===== src/rtl/instruction_fetch.sv =====
// Fetch stage: owns the PC, drives instruction memory, and registers the returned
// word with its PC for decode under a valid/stall handshake.
module instruction_fetch #(
  parameter int ADDR_W   = 32,
  parameter int DATA_W   = 32,
  parameter int MEM_SIZE = 32,
  parameter int RESET_PC = 0
) (
  input  logic              clka,
  input  logic              rst_n,
  output logic [ADDR_W-1:0] imem_addr,
  input  logic [DATA_W-1:0] imem_data,
  input  logic              stall,
  input  logic              redirect_valid,
  input  logic [ADDR_W-1:0] redirect_pc,
  input  logic              halt,
  output logic              instr_valid,
  output logic [DATA_W-1:0] instr,
  output logic [ADDR_W-1:0] instr_pc,
  output logic [ADDR_W-1:0] pc_next_seq,
  output logic              halted
);

  localparam logic [ADDR_W-1:0] ADDR_MASK = ADDR_W'(MEM_SIZE - 1);
  localparam logic [ADDR_W-1:0] PC_INIT   = ADDR_W'(RESET_PC);

  typedef enum logic [1:0] {S_BOOT, S_RUN, S_HALT} state_t;

  state_t            state, state_nxt;
  logic [ADDR_W-1:0] pc, pc_nxt;
  logic [DATA_W-1:0] instr_nxt;
  logic [ADDR_W-1:0] instr_pc_nxt;
  logic [ADDR_W-1:0] pc_next_seq_nxt;
  logic              instr_valid_nxt;
  logic [ADDR_W-1:0] pc_inc;

  // MEM_SIZE is a power of two, so modulo reduces to masking the low bits.
  function automatic logic [ADDR_W-1:0] wrap_addr(input logic [ADDR_W-1:0] a);
    return a & ADDR_MASK;
  endfunction

  assign pc_inc    = wrap_addr(pc + ADDR_W'(1));
  assign imem_addr = pc;
  assign halted    = (state == S_HALT);

  always_ff @(posedge clka or negedge rst_n) begin
    if (!rst_n) begin
      state       <= S_BOOT;
      pc          <= PC_INIT;
      instr       <= '0;
      instr_pc    <= '0;
      pc_next_seq <= '0;
      instr_valid <= 1'b0;
    end else begin
      state       <= state_nxt;
      pc          <= pc_nxt;
      instr       <= instr_nxt;
      instr_pc    <= instr_pc_nxt;
      pc_next_seq <= pc_next_seq_nxt;
      instr_valid <= instr_valid_nxt;
    end
  end

  always_comb begin
    state_nxt       = state;
    pc_nxt          = pc;
    instr_nxt       = instr;
    instr_pc_nxt    = instr_pc;
    pc_next_seq_nxt = pc_next_seq;
    instr_valid_nxt = instr_valid;
    case (state)
      S_BOOT: begin
        state_nxt       = S_RUN;
        instr_valid_nxt = 1'b0;
      end
      S_RUN: begin
        // Priority: halt > redirect > stall > sequential fetch.
        if (halt) begin
          state_nxt       = S_HALT;
          instr_valid_nxt = 1'b0;
        end else if (redirect_valid) begin
          pc_nxt          = wrap_addr(redirect_pc);
          instr_valid_nxt = 1'b0;
        end else if (!stall) begin
          instr_nxt       = imem_data;
          instr_pc_nxt    = pc;
          pc_next_seq_nxt = pc_inc;
          instr_valid_nxt = 1'b1;
          pc_nxt          = pc_inc;
        end
      end
      S_HALT: begin
        instr_valid_nxt = 1'b0;
      end
      default: begin
        state_nxt       = S_BOOT;
        instr_valid_nxt = 1'b0;
      end
    endcase
  end

endmodule


===== config.mk =====
export PLATFORM = ihp-sg13g2
export DESIGN_NAME = instruction_fetch
export DESIGN_NICKNAME = d
export VERILOG_FILES = /design/src/rtl/instruction_fetch.sv
export SDC_FILE = /design/constraint.sdc
export NUM_CORES = 1
export LEC_CHECK = 0
export ABC_AREA = 0
export BUFFER_PORTS_ARGS = -buffer_cell sg13g2_buf_2
export CAP_MARGIN = 10
export CORE_MARGIN = 24
export CORE_UTILIZATION = 35
export CTS_CLUSTER_DIAMETER = 40
export CTS_CLUSTER_SIZE = 6
export DETAILED_ROUTE_END_ITERATION = 10
export PLACE_DENSITY = 0.79
export REMOVE_ABC_BUFFERS = 1
export SYNTH_ARGS = -nofsm -noshare
export SYNTH_HDL_FRONTEND = slang
export SYNTH_SLANG_ARGS = --single-unit

===== constraint.sdc =====
create_clock -name clka -period 1.05 [get_ports clka]
set_input_delay 0.0525 -clock clka [delete_from_list [all_inputs] [get_ports clka]]
set_output_delay 0.0525 -clock clka [all_outputs]
set_load 0.1 [all_outputs]

===== ihp-sg13g2_excerpts/config.mk =====
# Some lines of ihp-sg13g2/config.mk
# The design's config.mk overrides what is set with ?=.
export DONT_USE_CELLS += \
sg13g2_lgcp_1 \
sg13g2_sighold \
sg13g2_slgcp_1 \
sg13g2_dfrbp_2
export CORE_MARGIN ?= 17.5
export PLACE_DENSITY ?= 0.65
export MIN_ROUTING_LAYER    ?= Metal2
export MAX_ROUTING_LAYER    ?= Metal5

===== ihp-sg13g2_excerpts/tech.lef =====
# Some lines of ihp-sg13g2/lef/sg13g2_tech.lef
LAYER Metal2
  TYPE ROUTING ;
  DIRECTION VERTICAL ;
  PITCH 0.48 ;
  WIDTH 0.20 ;
END Metal2
LAYER Metal3
  TYPE ROUTING ;
  DIRECTION HORIZONTAL ;
  PITCH 0.42 ;
  WIDTH 0.20 ;
END Metal3
LAYER Metal4
  TYPE ROUTING ;
  DIRECTION VERTICAL ;
  PITCH 0.48 ;
  WIDTH 0.20 ;
END Metal4
LAYER Metal5
  TYPE ROUTING ;
  DIRECTION HORIZONTAL ;
  PITCH 0.42 ;
  WIDTH 0.20 ;
END Metal5
# Some lines of ihp-sg13g2/lef/sg13g2_stdcell.lef
SITE CoreSite
  CLASS CORE ;
  SIZE 0.48 BY 3.78 ;
END CoreSite

===== ihp-sg13g2_excerpts/setRC.tcl =====
# Some lines of ihp-sg13g2/setRC.tcl
# Resistance in kohm and capacitance in pF, per um of wire. Final timing uses extracted values instead.
set_layer_rc -layer Metal2 -resistance 2.53519E-03 -capacitance 1.69121E-04
set_layer_rc -layer Metal3 -resistance 1.54329E-03 -capacitance 1.82832E-04
set_layer_rc -layer Metal4 -resistance 6.31424E-04 -capacitance 1.66454E-04
set_layer_rc -layer Metal5 -resistance 6.84051E-04 -capacitance 8.57431E-05
set_wire_rc -signal -resistance 2.07259E-03 -capacitance 1.73072E-04
set_wire_rc -clock -resistance 2.48603E-03 -capacitance 1.44812E-04

===== ihp-sg13g2_excerpts/cells.lib =====
/* Parts of the Liberty data used for synthesis and timing (excerpt, values as in the source).
   Cells: for some kinds of gate, the type with the most total area after synthesis (run 1). It also
   covers part of the worst setup path after layout (run 1). Delay tables are given for some arcs of
   that path, cut to the rows and columns near its slews and loads. Of an arc's conditions, only
   those that set its delay on the path are kept. Other cells, attributes and tables are omitted. */
/* ihp-sg13g2/lib/sg13g2_stdcell_typ_1p20V_25C.lib */
library (sg13g2_stdcell_typ_1p20V_25C) {
  delay_model : table_lookup;
  capacitive_load_unit (1,pf);
  leakage_power_unit : "1pW";
  time_unit : "1ns";
  voltage_unit : "1V";
  input_threshold_pct_fall : 50;
  input_threshold_pct_rise : 50;
  nom_temperature : 25;
  nom_voltage : 1.2;
  output_threshold_pct_fall : 50;
  output_threshold_pct_rise : 50;
  slew_lower_threshold_pct_fall : 20;
  slew_lower_threshold_pct_rise : 20;
  slew_upper_threshold_pct_fall : 80;
  slew_upper_threshold_pct_rise : 80;
  operating_conditions (sg13g2_stdcell_typ_1p20V_25C) {
    process : 1;
    temperature : 25;
    voltage : 1.2;
  }
  lu_table_template (TIMING_DELAY_7x7ds1) {
    variable_1 : input_net_transition;
    variable_2 : total_output_net_capacitance;
  }
  cell (sg13g2_buf_1) {
    area : 7.2576;
    cell_leakage_power : 110.317;
    pin (X) {
      direction : "output";
      function : "A";
    }
    pin (A) {
      direction : "input";
      capacitance : 0.00226339;
    }
  }
  cell (sg13g2_buf_8) {
    area : 23.5872;
    pin (X) {
      direction : "output";
      function : "A";
      timing () {
        related_pin : "A";
        timing_sense : positive_unate;
        timing_type : combinational;
        cell_rise (TIMING_DELAY_7x7ds1) {
          index_1 ("0.0186, 0.0966");
          index_2 ("0.001, 0.1872");
          values ( \
            "0.0558704, 0.128711", \
            "0.0936785, 0.167695" \
          );
        }
        cell_fall (TIMING_DELAY_7x7ds1) {
          index_1 ("0.0186, 0.0966, 0.174");
          index_2 ("0.001, 0.1872, 0.312");
          values ( \
            "0.0630408, 0.128584, 0.164302", \
            "0.100198, 0.166951, 0.202729", \
            "0.124937, 0.193854, 0.229647" \
          );
        }
      }
    }
    pin (A) {
      direction : "input";
      capacitance : 0.00856578;
    }
  }
  cell (sg13g2_dfrbpq_1) {
    area : 48.9888;
    cell_leakage_power : 510.516;
    pin (Q) {
      direction : "output";
      function : "IQ";
    }
    pin (CLK) {
      direction : "input";
      capacitance : 0.00276968;
    }
    pin (D) {
      direction : "input";
      capacitance : 0.00141962;
    }
    pin (RESET_B) {
      direction : "input";
      capacitance : 0.00508666;
    }
    ff (IQ,IQN) {
      clear : "RESET_B'";
      clocked_on : "CLK";
      next_state : "D";
    }
  }
  cell (sg13g2_mux2_1) {
    area : 18.144;
    cell_leakage_power : 246.339;
    pin (X) {
      direction : "output";
      function : "(!S*A0)+(S*A1)";
      timing () {
        related_pin : "S";
        timing_sense : negative_unate;
        timing_type : combinational;
        when : "(A0 * !A1)";
        cell_fall (TIMING_DELAY_7x7ds1) {
          index_1 ("0.0186, 0.0966, 0.174");
          index_2 ("0.001, 0.0234, 0.039");
          values ( \
            "0.138607, 0.204684, 0.240811", \
            "0.171992, 0.237997, 0.274246", \
            "0.193266, 0.259153, 0.295551" \
          );
        }
      }
    }
    pin (A0) {
      direction : "input";
      capacitance : 0.00278055;
    }
    pin (A1) {
      direction : "input";
      capacitance : 0.00288461;
    }
    pin (S) {
      direction : "input";
      capacitance : 0.00505031;
    }
  }
  cell (sg13g2_nor2_1) {
    area : 7.2576;
    cell_leakage_power : 82.9235;
    pin (Y) {
      direction : "output";
      function : "!(A+B)";
    }
    pin (A) {
      direction : "input";
      capacitance : 0.00304068;
    }
    pin (B) {
      direction : "input";
      capacitance : 0.00291906;
    }
  }
  cell (sg13g2_nor4_2) {
    area : 21.7728;
    pin (Y) {
      direction : "output";
      function : "!(A+B+C+D)";
      timing () {
        related_pin : "A";
        timing_sense : negative_unate;
        timing_type : combinational;
        cell_rise (TIMING_DELAY_7x7ds1) {
          index_1 ("0.0186, 0.0966");
          index_2 ("0.001, 0.0468, 0.078");
          values ( \
            "0.111204, 0.386114, 0.570494", \
            "0.13666, 0.41212, 0.597162" \
          );
        }
      }
    }
    pin (A) {
      direction : "input";
      capacitance : 0.00575888;
    }
    pin (B) {
      direction : "input";
      capacitance : 0.00571716;
    }
    pin (C) {
      direction : "input";
      capacitance : 0.00567206;
    }
    pin (D) {
      direction : "input";
      capacitance : 0.00553397;
    }
  }
  cell (sg13g2_o21ai_1) {
    area : 9.072;
    cell_leakage_power : 126.64;
    pin (Y) {
      direction : "output";
      function : "!((A1+A2)*B1)";
    }
    pin (A1) {
      direction : "input";
      capacitance : 0.00337155;
    }
    pin (A2) {
      direction : "input";
      capacitance : 0.0033406;
    }
    pin (B1) {
      direction : "input";
      capacitance : 0.00320963;
    }
  }
}

Word level (Yosys, flattened, before mapping)
Index checks and enable logic that the tools add are counted.
- shift-type cells: 0
- multipliers: 0
- eq/ne operators: 5
- reductions and logical operators: 4
- bitwise gates (word level): 4
- multiplexer cells: 8
- add/subtract/negate cells: 1
- order comparisons: 0
- divide/modulo/power cells: 0
- operators by type and width (cell ; number):
    $mux W32 ; 2
    $pmux W2 S3 ; 1
    $add A5 B1 Y5 const B ; 1
    $mux W1 ; 4
    $ne A4 B4 Y1 const B ; 1
    $not A1 Y1 ; 4
    $reduce_and A4 Y1 ; 1
    $reduce_and A3 Y1 ; 1
    $eq A2 B1 Y1 const B ; 1
    $eq A2 B2 Y1 const B ; 1
    $logic_not A2 Y1 ; 1
    $mux W2 ; 1
    $ne A2 B1 Y1 const B ; 1
    $ne A2 B2 Y1 const B ; 1
    $reduce_and A2 Y1 ; 1
- output and inout port bits: 130
- bits in latches: 0
- memory bits (read-only): 0
- input bits: 69
- memories: 0
- flip-flop bits (word level): 104
- logic and storage cells: 28
- bits in writable memories: 0

Logic depth before layout (Yosys ltp)
Gate-level depths: netlist (run 1).
- depth after elaboration: 4
- mapped depth: 6
- mapped depth without buffers: 4

Least setup slack after synthesis (run 1)
OpenSTA, ideal clock, no wires.
- kind: register -> register
- start point: reg state[1]
- end point: reg state[1]
- setup time: 124 ps
- data arrival time: 1053 ps
- setup slack: -127 ps
- clock period less this slack: 1177 ps
- path buffers: 0
- stages on the path, launching flop included: 3
- cell sequence: dfrbpq_1 > nor2b_1 > nand2b_1
- cells in the longest elaborated chain, start to end: 3
- ends and longest elaborated chain (element ; line ; text):
    start: declaration ; 29 ; state_t state, state_nxt;
    start signal: assignment ; 55 ; state <= state_nxt;
    $eq A2 B2 Y1 * ; - ;
    net halted ; 21 ; output logic halted
    branches (longest 2 deep; another with $pmux W2 S3) ; - ;
Mark *: on every way through the listed nets, which the timed path passes.
A chain may end at the register's enable or synchronous reset.

Final worst setup path (run 1)
- start point: in halt
- end point: reg instr[19]
- cells in the longest elaborated chain, start to end: 2
- ends and longest elaborated chain (element ; line ; text):
    start: declaration ; 16 ; input logic halt,
    $not A1 Y1 (no source line) ; - ;
    $reduce_and A4 Y1 (no source line) ; - ;
    end signal: assignment ; 57 ; instr <= instr_nxt;
    end: declaration ; 18 ; output logic [DATA_W-1:0] instr,
No other way between the ends.

The excerpt's cells in the synthesized netlist (run 1)
- cells by type (cell type ; number ; area (um^2)):
    dfrbpq_1 ; 50 ; 2449.4
    mux2_1 ; 37 ; 671.3
    buf_1 ; 83 ; 602.4
    buf_8 ; 4 ; 94.3
    nor2_1 ; 10 ; 72.6
    o21ai_1 ; 7 ; 63.5
    nor4_2 ; 1 ; 21.8
    types not in the excerpt (16) ; 38 ; 373.7
    all cells ; 230 ; 4349.0

Slew, load and delay along the final worst setup path (run 1)
Loads are pin plus wire capacitance. Wire resistance can move a delay away from a plain table lookup.
- kind: input -> register
- input arrival: 0.0525 ns
- arcs (cell type ; pins ; transitions ; input wire delay (ns) ; input slew (ns) ; fanout ; load capacitance (pF) ; cell delay (ns)):
    dlygate4sd3_1 ; A to X ; fall to fall ; 0.0001 ; 0.0001 ; 1 ; 0.0103 ; 0.3810
    buf_8 ; A to X ; fall to fall ; 0.0001 ; 0.0582 ; 5 ; 0.0222 ; 0.0894
    nor4_2 ; A to Y ; fall to rise ; 0.0003 ; 0.0248 ; 2 ; 0.0161 ; 0.2037
    buf_4 ; A to X ; rise to rise ; 0.0002 ; 0.1907 ; 7 ; 0.0371 ; 0.1775
    buf_8 ; A to X ; rise to rise ; 0.0009 ; 0.0578 ; 7 ; 0.0411 ; 0.0906
    mux2_1 ; S to X ; rise to fall ; 0.0004 ; 0.0342 ; 1 ; 0.0033 ; 0.1520
- data arrival time: 1.1487 ns
- required time: 1.1651 ns
- setup slack: 0.0164 ns

==> flow_summary.toml, run 1 <==
[cts]
cts_max_path_buffers = 2
htree_levels = 3
cts_inserted_buffers = 9
root_buffer = "buf_4"
cts_sinks = 50
clk_latency_ns = 0.23
cts_tree = "done"
cts.clk_slew.worst_paths_ns = 0.05

[power_and_ir_drop]
netSwitchingFraction_pct = 48.6
cell_internal_pwr_mw = 5.26
p_per_area_nw_per_um2 = 1700
p_total_mw = 10.2
comb_power_share_pct = 52.5
p_sw_mw = 4.98
clkPwrFrac_pct = 7.2
pwr-share-seq_pct = 40.2
p_leak_nw = 407
irDropWorstVdd_uv = 14400

[final_layout]
final_nets = 448
n_antenna_cell = 0
drive_gt1_share_pct = 29.5
area_growth_pct = 38.3

[detailed_routing]
vias = 1752
ant_nets = 0
wl_mm = 11.0
first_pass_iters = 4
drc = 0
vias_per_cell = 4.57
detail_route.wl_per_cell_um = 28.8
drt_iter0_markers = 40

[critical_path]
worst-path-buf-inv = 4
required_ns = 1.17
cpPeakStageDelay_ns = 0.38
cp_common_cell = "buf_8"
path_class = "in2reg"
crit_chain = "dlygate4sd3_1, buf_8, nor4_2, buf_4, buf_8, mux2_1"
endpoint_kind = "flip-flop"
arrival_ns = 1.15
cp-start-kind = "input pin"
crit_path_top_delay_cell = "dlygate4sd3_1"
path_max_fanout = 7
crit_family = "buffers and inverters"

[yosys]
synthSimpleGateAreaFrac_pct = 6.68
synth-seq-cells = 50
synth-xor-area-share_pct = 1.34
yosysWarningCount = 1
synth_compound_area_share_pct = 3.46
syn_area_um2 = 4350
synth_mux_area_share_pct = 15.4
syn_area_per_cell_um2 = 18.9
ys_types = 23
synth_comb_area_leader = "buffers and inverters"
synthCells = 230
yosysSeqAreaShare_pct = 56.3

[placement]
numPortBuffers = 90
gp_congestion = 0.608
dp_slack_ns = 0.00845
place_hpwl_mm = 8.85

[timing]
clock_skew_ns = 0.00316
fin_crit_sh_pct = 98.4
slew_headroom_pct = 90.8
drv_fanout = 0
rsz0062_at_grt = "true"
fin_crit_ns = 1.03
slew_viol_final = 0
setup_viol = 0
worst_slack_ns = 0.0164
hold_viol = 0
tightestPinTransition_ns = 0.230
max_clock_freq_mhz = 967

[global_route]
grt_pass1_wl_mm = 15.1
grt_max_degree = 9
grt_usage_pct = 5.53
grt-ovfl-total = 0
grt_pass1_vias = 1976
grt_antenna_before_repair = 0

[status]
outcome = "completed"

[die]
start_util_pct = 36.9
ios = 199
die_h_um = 159
num_rows = 28
die_width_um = 159
dieArea_um2 = 25400
num_tap_cells = 0
core_area_um2 = 11800

[hold_path]
hold_path.class = "in2reg"

[job]
max_cap_violations = 0
-- routing by layer --
metal | GRT usage (%) | part of all wire, % | wire, um
Metal5 | 0 | 0 | 0
Metal3 | 10.8 | 53 | 5840
Metal2 | 11.3 | 47 | 5140
Metal4 | 0 | 0.34 | 38
-- synth_stat cells --
cell type / count / share of area [%]
a21oi_1: 6 / 1.3
tielo: 1 / 0.17
buf_8: 4 / 2.2
nor4_2: 1 / 0.50
nand4_1: 3 / 0.75
nor2b_1: 2 / 0.42
nand3_1: 3 / 0.63
nand3b_1: 1 / 0.29
nor2_1: 10 / 1.7
a22oi_1: 3 / 0.75
buf_2: 1 / 0.21
o21ai_1: 7 / 1.5
buf_1: 83 / 14
and3_1: 1 / 0.29
or4_1: 1 / 0.33
nor4_1: 1 / 0.25
xnor2_1: 4 / 1.3
inv_1: 3 / 0.38
and2_1: 2 / 0.42
mux2_1: 37 / 15
nand2b_1: 3 / 0.63
nand2_1: 3 / 0.50
dfrbpq_1: 50 / 56
-- logic make-up after synthesis --
kind of cell / count (synthesis)
mux: 37
simple gates: 31
buf+inv: 91
flops: 50
compound gates: 16
other cells: 1
xor+xnor: 4
-- metrics by stage --
step                      area (um2)  utilization (%)  hold slack (ns)  cells  TNS (ns)
after floorplan                 4220                -            0.113    222    -48.25
after global placement          5280             44.8            0.220    337         0
after detailed placement        5280             44.8            0.230    337         0
after CTS                       5660             48.0         0.000211    365   -0.0106
after global routing            6010             51.0          0.00116    383  -0.00943
final                           6010             51.0           0.0222    383         0
-- final timing paths --
path                                start  cells past startpoint  slack (ns)        endpoint
setup / recovery                     halt                      6        0.02       instr[19]
hold / removal               imem_data[8]                      2        0.02        instr[8]
setup reg to reg                 state[1]                      5        0.06       instr[19]
hold reg to reg            pc_next_seq[0]                      2        0.31  pc_next_seq[0]
max in group asynchronous           rst_n                      3        0.63        state[0]
min in group asynchronous           rst_n                      1        0.06        instr[8]
-- flip-flops by register name, indices dropped and copies added, names as in the netlist --
name / count
instr: 32
state: 2
imem_addr: 5
pc_next_seq: 5
instr_valid: 1
instr_pc: 5
-- power groups by stage --
stage          logic, mW  clock network [mW]  registers [mW]
2_1_floorplan       1.30                   0            7.09
3_3_place_gp        5.27                   0            4.13
3_5_place_dp        5.28                   0            4.16
4_1_cts             5.33               0.770            4.13
5_1_grt             5.58               0.848            4.21
6_report            5.38               0.740            4.12
-- what timing repair did --
action,in CTS,in global routing
hold buffers,12,17
gates cloned,0,0
setup buffers,1,1
setup endpoints to repair,16,38
pin swaps,1,2
hold endpoints to repair,13,17
resized for setup,3,8
-- final cells by class --
| type | instances | area (um2) |
|---|---|---|
| Fill cell | 641 | 5770 |
| Sequential cell | 50 | 2450 |
| Timing Repair Buffer | 146 | 1630 |
| Multi-Input combinational cell | 88 | 1170 |
| Tie cell | 81 | 588 |
| Clock buffer | 9 | 131 |
| Clock inverter | 6 | 32.7 |
| Inverter | 3 | 16.3 |
-- cells in the final DEF (no fill, tap or decap), types with 2 or more instances in the layout --
cell type      instances
mux2_1                37
xnor2_1                4
buf_2                 93
dfrbpq_1              50
buf_4                 12
dlygate4sd3_1         29
tielo                 81
and2_1                 2
a22oi_1                3
nand2b_1               3
nand3_1                3
nand2_1                3
nand4_1                3
nor2b_1                2
inv_1                  9
buf_1                 14
o21ai_1                7
a21oi_1                6
buf_8                  7
nor2_1                10
(Power assumes the default switching activity.)
==> run 2: changes to the inputs <==
Settings changed: REMOVE_ABC_BUFFERS 1 to unset.
==> run 2 against run 1 <==
Die area unchanged. Core utilization down 2.6 points. Sequential power hardly changed. Routed wire length is 0.82% higher. Largest cell class unchanged. Highest routed layer is now Metal5.
==> flow_summary.toml, run 2 (synthesis gave the netlist of run 1 again) <==
[status]
outcome = "completed"

[power_and_ir_drop]
irDropWorstVdd_uv = 13800
netSwitchingFraction_pct = 48.9
p_sw_mw = 5.01
cell_internal_pwr_mw = 5.24
comb_power_share_pct = 52.0
p_total_mw = 10.2
pwr-share-seq_pct = 40.5
clkPwrFrac_pct = 7.5
p_leak_nw = 418
p_per_area_nw_per_um2 = 1790

[final_layout]
area_growth_pct = 31.3
final_common_cell = "buf_2"
final_area_um2 = 5710
regMostFlops = "instr"
stdcell_count = 363
largest_register_ff_count = 32
postLayoutCoreUtil_pct = 48.4
n_antenna_cell = 0
drive_gt1_share_pct = 31.4
final_cell_mix = "94 x buf_2, 81 x tielo, 47 x dfrbpq_1"
final_nets = 427

[critical_path]
endpoint_kind = "flip-flop"
required_ns = 1.16
path_class = "reg2reg"
r2r_start = "state[1]"
crit_path_end = "instr[24]"
reg2reg_slack_ns = 0.03
path_max_fanout = 8
cp-start-kind = "flip-flop"
crit_start = "state[1]"
r2r-end = "instr[24]"
arrival_ns = 1.13
reg2reg_depth = 6

[timing]
drv_fanout = 0
hold_viol = 0
slew_viol_final = 0
slew_headroom_pct = 90.9
tns_ns = 0
fin_crit_sh_pct = 97.4
rsz0062_at_grt = "true"
hold_slack_ns = 0.0146
clock_skew_ns = 0.00538
fin_crit_ns = 1.02
setup_viol = 0
max_clock_freq_mhz = 978
worst_slack_ns = 0.0275
tightestPinTransition_ns = 0.229

[die]
start_util_pct = 36.9
ios = 199
num_rows = 28
num_tap_cells = 0
die_width_um = 159
core_area_um2 = 11800
die_h_um = 159
dieArea_um2 = 25400

[global_route]
grt_antenna_before_repair = 0
grt_pass1_vias = 1877
grt_usage_pct = 5.68
grt_pass1_wl_mm = 15.5
grt-ovfl-total = 0
grt_max_degree = 9

[placement]
numPortBuffers = 90
dp_slack_ns = -0.0293
gp_congestion = 0.598
dpl.cell_count = 333
dpl_cell_area_um2 = 5300
place_hpwl_mm = 9.28

[job]
max_cap_violations = 0

[hold_path]
hold_path.class = "in2reg"
min_from = "imem_data[3]"

[cts]
cts_sinks = 50
cts.clk_slew.worst_paths_ns = 0.05
cts_inserted_buffers = 9
cts_tree = "done"
root_buffer = "buf_4"
cts_max_path_buffers = 2
clk_latency_ns = 0.23
htree_levels = 3

[detailed_routing]
drt_iter0_markers = 77
wl_mm = 11.1
detail_route.wl_per_cell_um = 30.6
vias = 1692
vias_per_cell = 4.66
drc = 0
ant_nets = 0
first_pass_iters = 4
[run 2: final cells by class]
class                      instances  area, um2
tie                               81        588
timing repair buffer             125       1310
clock inverter                     6       32.7
sequential                        50       2450
multi-input combinational         88       1170
inverter                           3       16.3
clock buffer                      10        138
fill                             663       6080
[run 2: timing repair]
item                                    CTS  global route
endpoints found under the setup margin   15             7
gates resized for setup                   2             2
endpoints found under the hold margin     8             5
hold buffers                              7             5
pin swaps                                 0             0
setup buffers                             0             2
[run 2: how the worst min path moves through the flow]
| stage | end | slack (ns) | cells after the start |
|---|---|---|---|
| global placement | instr_valid | 0.22 | 2 |
| detailed placement | instr_valid | 0.23 | 2 |
| floorplan | instr_valid | 0.11 | 1 |
| CTS | instr[14] | 0.00009 | 2 |
| finish | instr[3] | 0.01 | 2 |
| global route | instr[10] | 0.002 | 2 |
[run 2: metal layers]
metal / wire (um) / global-route usage [%] / vias to the layer above
Metal1: - / - / 911
Metal2: 5430 / 12.5 / 764
Metal3: 5640 / 10.4 / 14
Metal4: 28 / 0 / 3
Metal5: 11 / 0 / -
[run 2: worst max-delay path, stage by stage, from the launching register on]
cell and delay, ns:
dfrbpq_1 0.18, nand2b_1 0.11, nor4_2 0.14, buf_8 0.13, buf_16 0.08, buf_8 0.08
mux2_1 0.17
[run 2: power by group through the flow]
stage | clock (mW) | combinational, mW | sequential, mW
floorplan | 0 | 1.37 | 7.10
global placement | 0 | 5.25 | 4.15
detailed placement | 0 | 5.30 | 4.18
CTS | 0.780 | 5.33 | 4.16
global route | 0.858 | 5.52 | 4.24
finish | 0.764 | 5.33 | 4.15
==> run 3: changes to the inputs <==
Settings changed: PLACE_DENSITY 0.79 to 0.69.
==> run 3 against run 2 <==
Hold slack barely moved. Critical endpoint is now instr[3]. Non-clock buffer count grew 9. Cell area rose by 2.7%. Sequential share of layout area fell by 1.1 points. Flip-flop and latch count stayed put. Combinational power about the same.
==> flow_summary.toml, run 3 (synthesis gave the netlist of run 1 again) <==
[die]
ios = 199
dieArea_um2 = 25400
num_rows = 28
num_tap_cells = 0
core_area_um2 = 11800
die_width_um = 159
start_util_pct = 36.9
die_h_um = 159

[power_and_ir_drop]
p_per_area_nw_per_um2 = 1750
p_leak_nw = 411
irDropWorstVdd_uv = 14800
pwr-share-seq_pct = 40.4
clkPwrFrac_pct = 7.5
p_sw_mw = 4.98
p_total_mw = 10.2
comb_power_share_pct = 52.1
cell_internal_pwr_mw = 5.27
netSwitchingFraction_pct = 48.6

[final_layout]
final_area_um2 = 5860
n_antenna_cell = 0
final_cell_mix = "96 x buf_2, 81 x tielo, 47 x dfrbpq_1"
drive_gt1_share_pct = 32.3
area_growth_pct = 34.8
postLayoutCoreUtil_pct = 49.7
stdcell_count = 372
final_nets = 436
final_common_cell = "buf_2"
regMostFlops = "instr"
largest_register_ff_count = 32

[global_route]
grt-ovfl-total = 0
grt_antenna_before_repair = 0
grt_max_degree = 9
grt_usage_pct = 5.55
grt_pass1_vias = 1935
grt_pass1_wl_mm = 15.2

[timing]
slew_headroom_pct = 90.9
clock_skew_ns = 0.00451
fin_crit_ns = 0.983
tightestPinTransition_ns = 0.229
drv_fanout = 0
tns_ns = 0
setup_viol = 0
rsz0062_at_grt = "true"
hold_viol = 0
max_clock_freq_mhz = 1020
fin_crit_sh_pct = 93.6
worst_slack_ns = 0.0670
hold_slack_ns = 0.0149
slew_viol_final = 0

[detailed_routing]
ant_nets = 0
vias_per_cell = 4.55
vias = 1692
drc = 0
detail_route.wl_per_cell_um = 29.4
drt_iter0_markers = 62
wl_mm = 10.9
first_pass_iters = 4

[placement]
dp_slack_ns = -0.0693
dpl_cell_area_um2 = 5320
dpl.cell_count = 334
place_hpwl_mm = 9.08
gp_congestion = 0.593
numPortBuffers = 90

[cts]
cts_inserted_buffers = 9
cts_max_path_buffers = 2
htree_levels = 3
cts_tree = "done"
cts.clk_slew.worst_paths_ns = 0.05
root_buffer = "buf_4"
cts_sinks = 50
clk_latency_ns = 0.23

[critical_path]
required_ns = 1.16
cp-start-kind = "flip-flop"
arrival_ns = 1.10
path_max_fanout = 7
path_class = "reg2reg"
endpoint_kind = "flip-flop"

[hold_path]
hold_path.class = "in2reg"

[status]
outcome = "completed"

[job]
max_cap_violations = 0
run 3: worst paths after layout:
path,start,endpoint,slack (ns),depth (start not counted)
setup / recovery,state[1],instr[3],0.07,6
hold / removal,imem_data[8],instr[8],0.01,2
setup reg to reg,state[1],instr[3],0.07,6
hold reg to reg,instr_valid,instr_valid,0.31,2
max in group asynchronous,rst_n,instr[27],0.64,3
min in group asynchronous,rst_n,instr[6],0.04,1
run 3: cell type report:
type | count | area (um2)
clock buffers | 10 | 138
clock inverters | 6 | 32.7
fillers | 661 | 5920
inverters | 3 | 16.3
multi-input cells | 88 | 1180
flip-flops and latches | 50 | 2450
tie cells | 81 | 588
repair buffers | 134 | 1450
run 3: critical path, stage by stage (launching register included):
cell and delay [ns]:
dfrbpq_1 0.18, nand2b_1 0.10, nor4_2 0.13, buf_2 0.13, buf_8 0.09, buf_16 0.07
mux2_1 0.16
run 3: routing by layer:
| layer | wire length (um) | vias to the layer above | share of wire, % | GRT usage, % |
|---|---|---|---|---|
| Metal1 | - | 924 | - | - |
| Metal3 | 5660 | 10 | 52 | 10.5 |
| Metal4 | 50 | 0 | 0.46 | 0 |
| Metal5 | 0 | - | 0 | 0 |
| Metal2 | 5230 | 758 | 48 | 11.8 |
run 3: power groups by stage:
stage	combinational [mW]	clock (mW)	sequential, mW
after floorplan	1.37	0	7.10
after global placement	5.25	0	4.16
after detailed placement	5.28	0	4.19
after CTS	5.31	0.804	4.16
after global routing	5.54	0.878	4.24
final	5.34	0.765	4.14
run 3: what timing repair did:
action	in CTS	in global routing
endpoints found under the hold margin	4	15
pin swaps	1	1
gates resized for setup	0	5
endpoints found under the setup margin	31	40
hold buffers	3	15
setup buffers	5	1
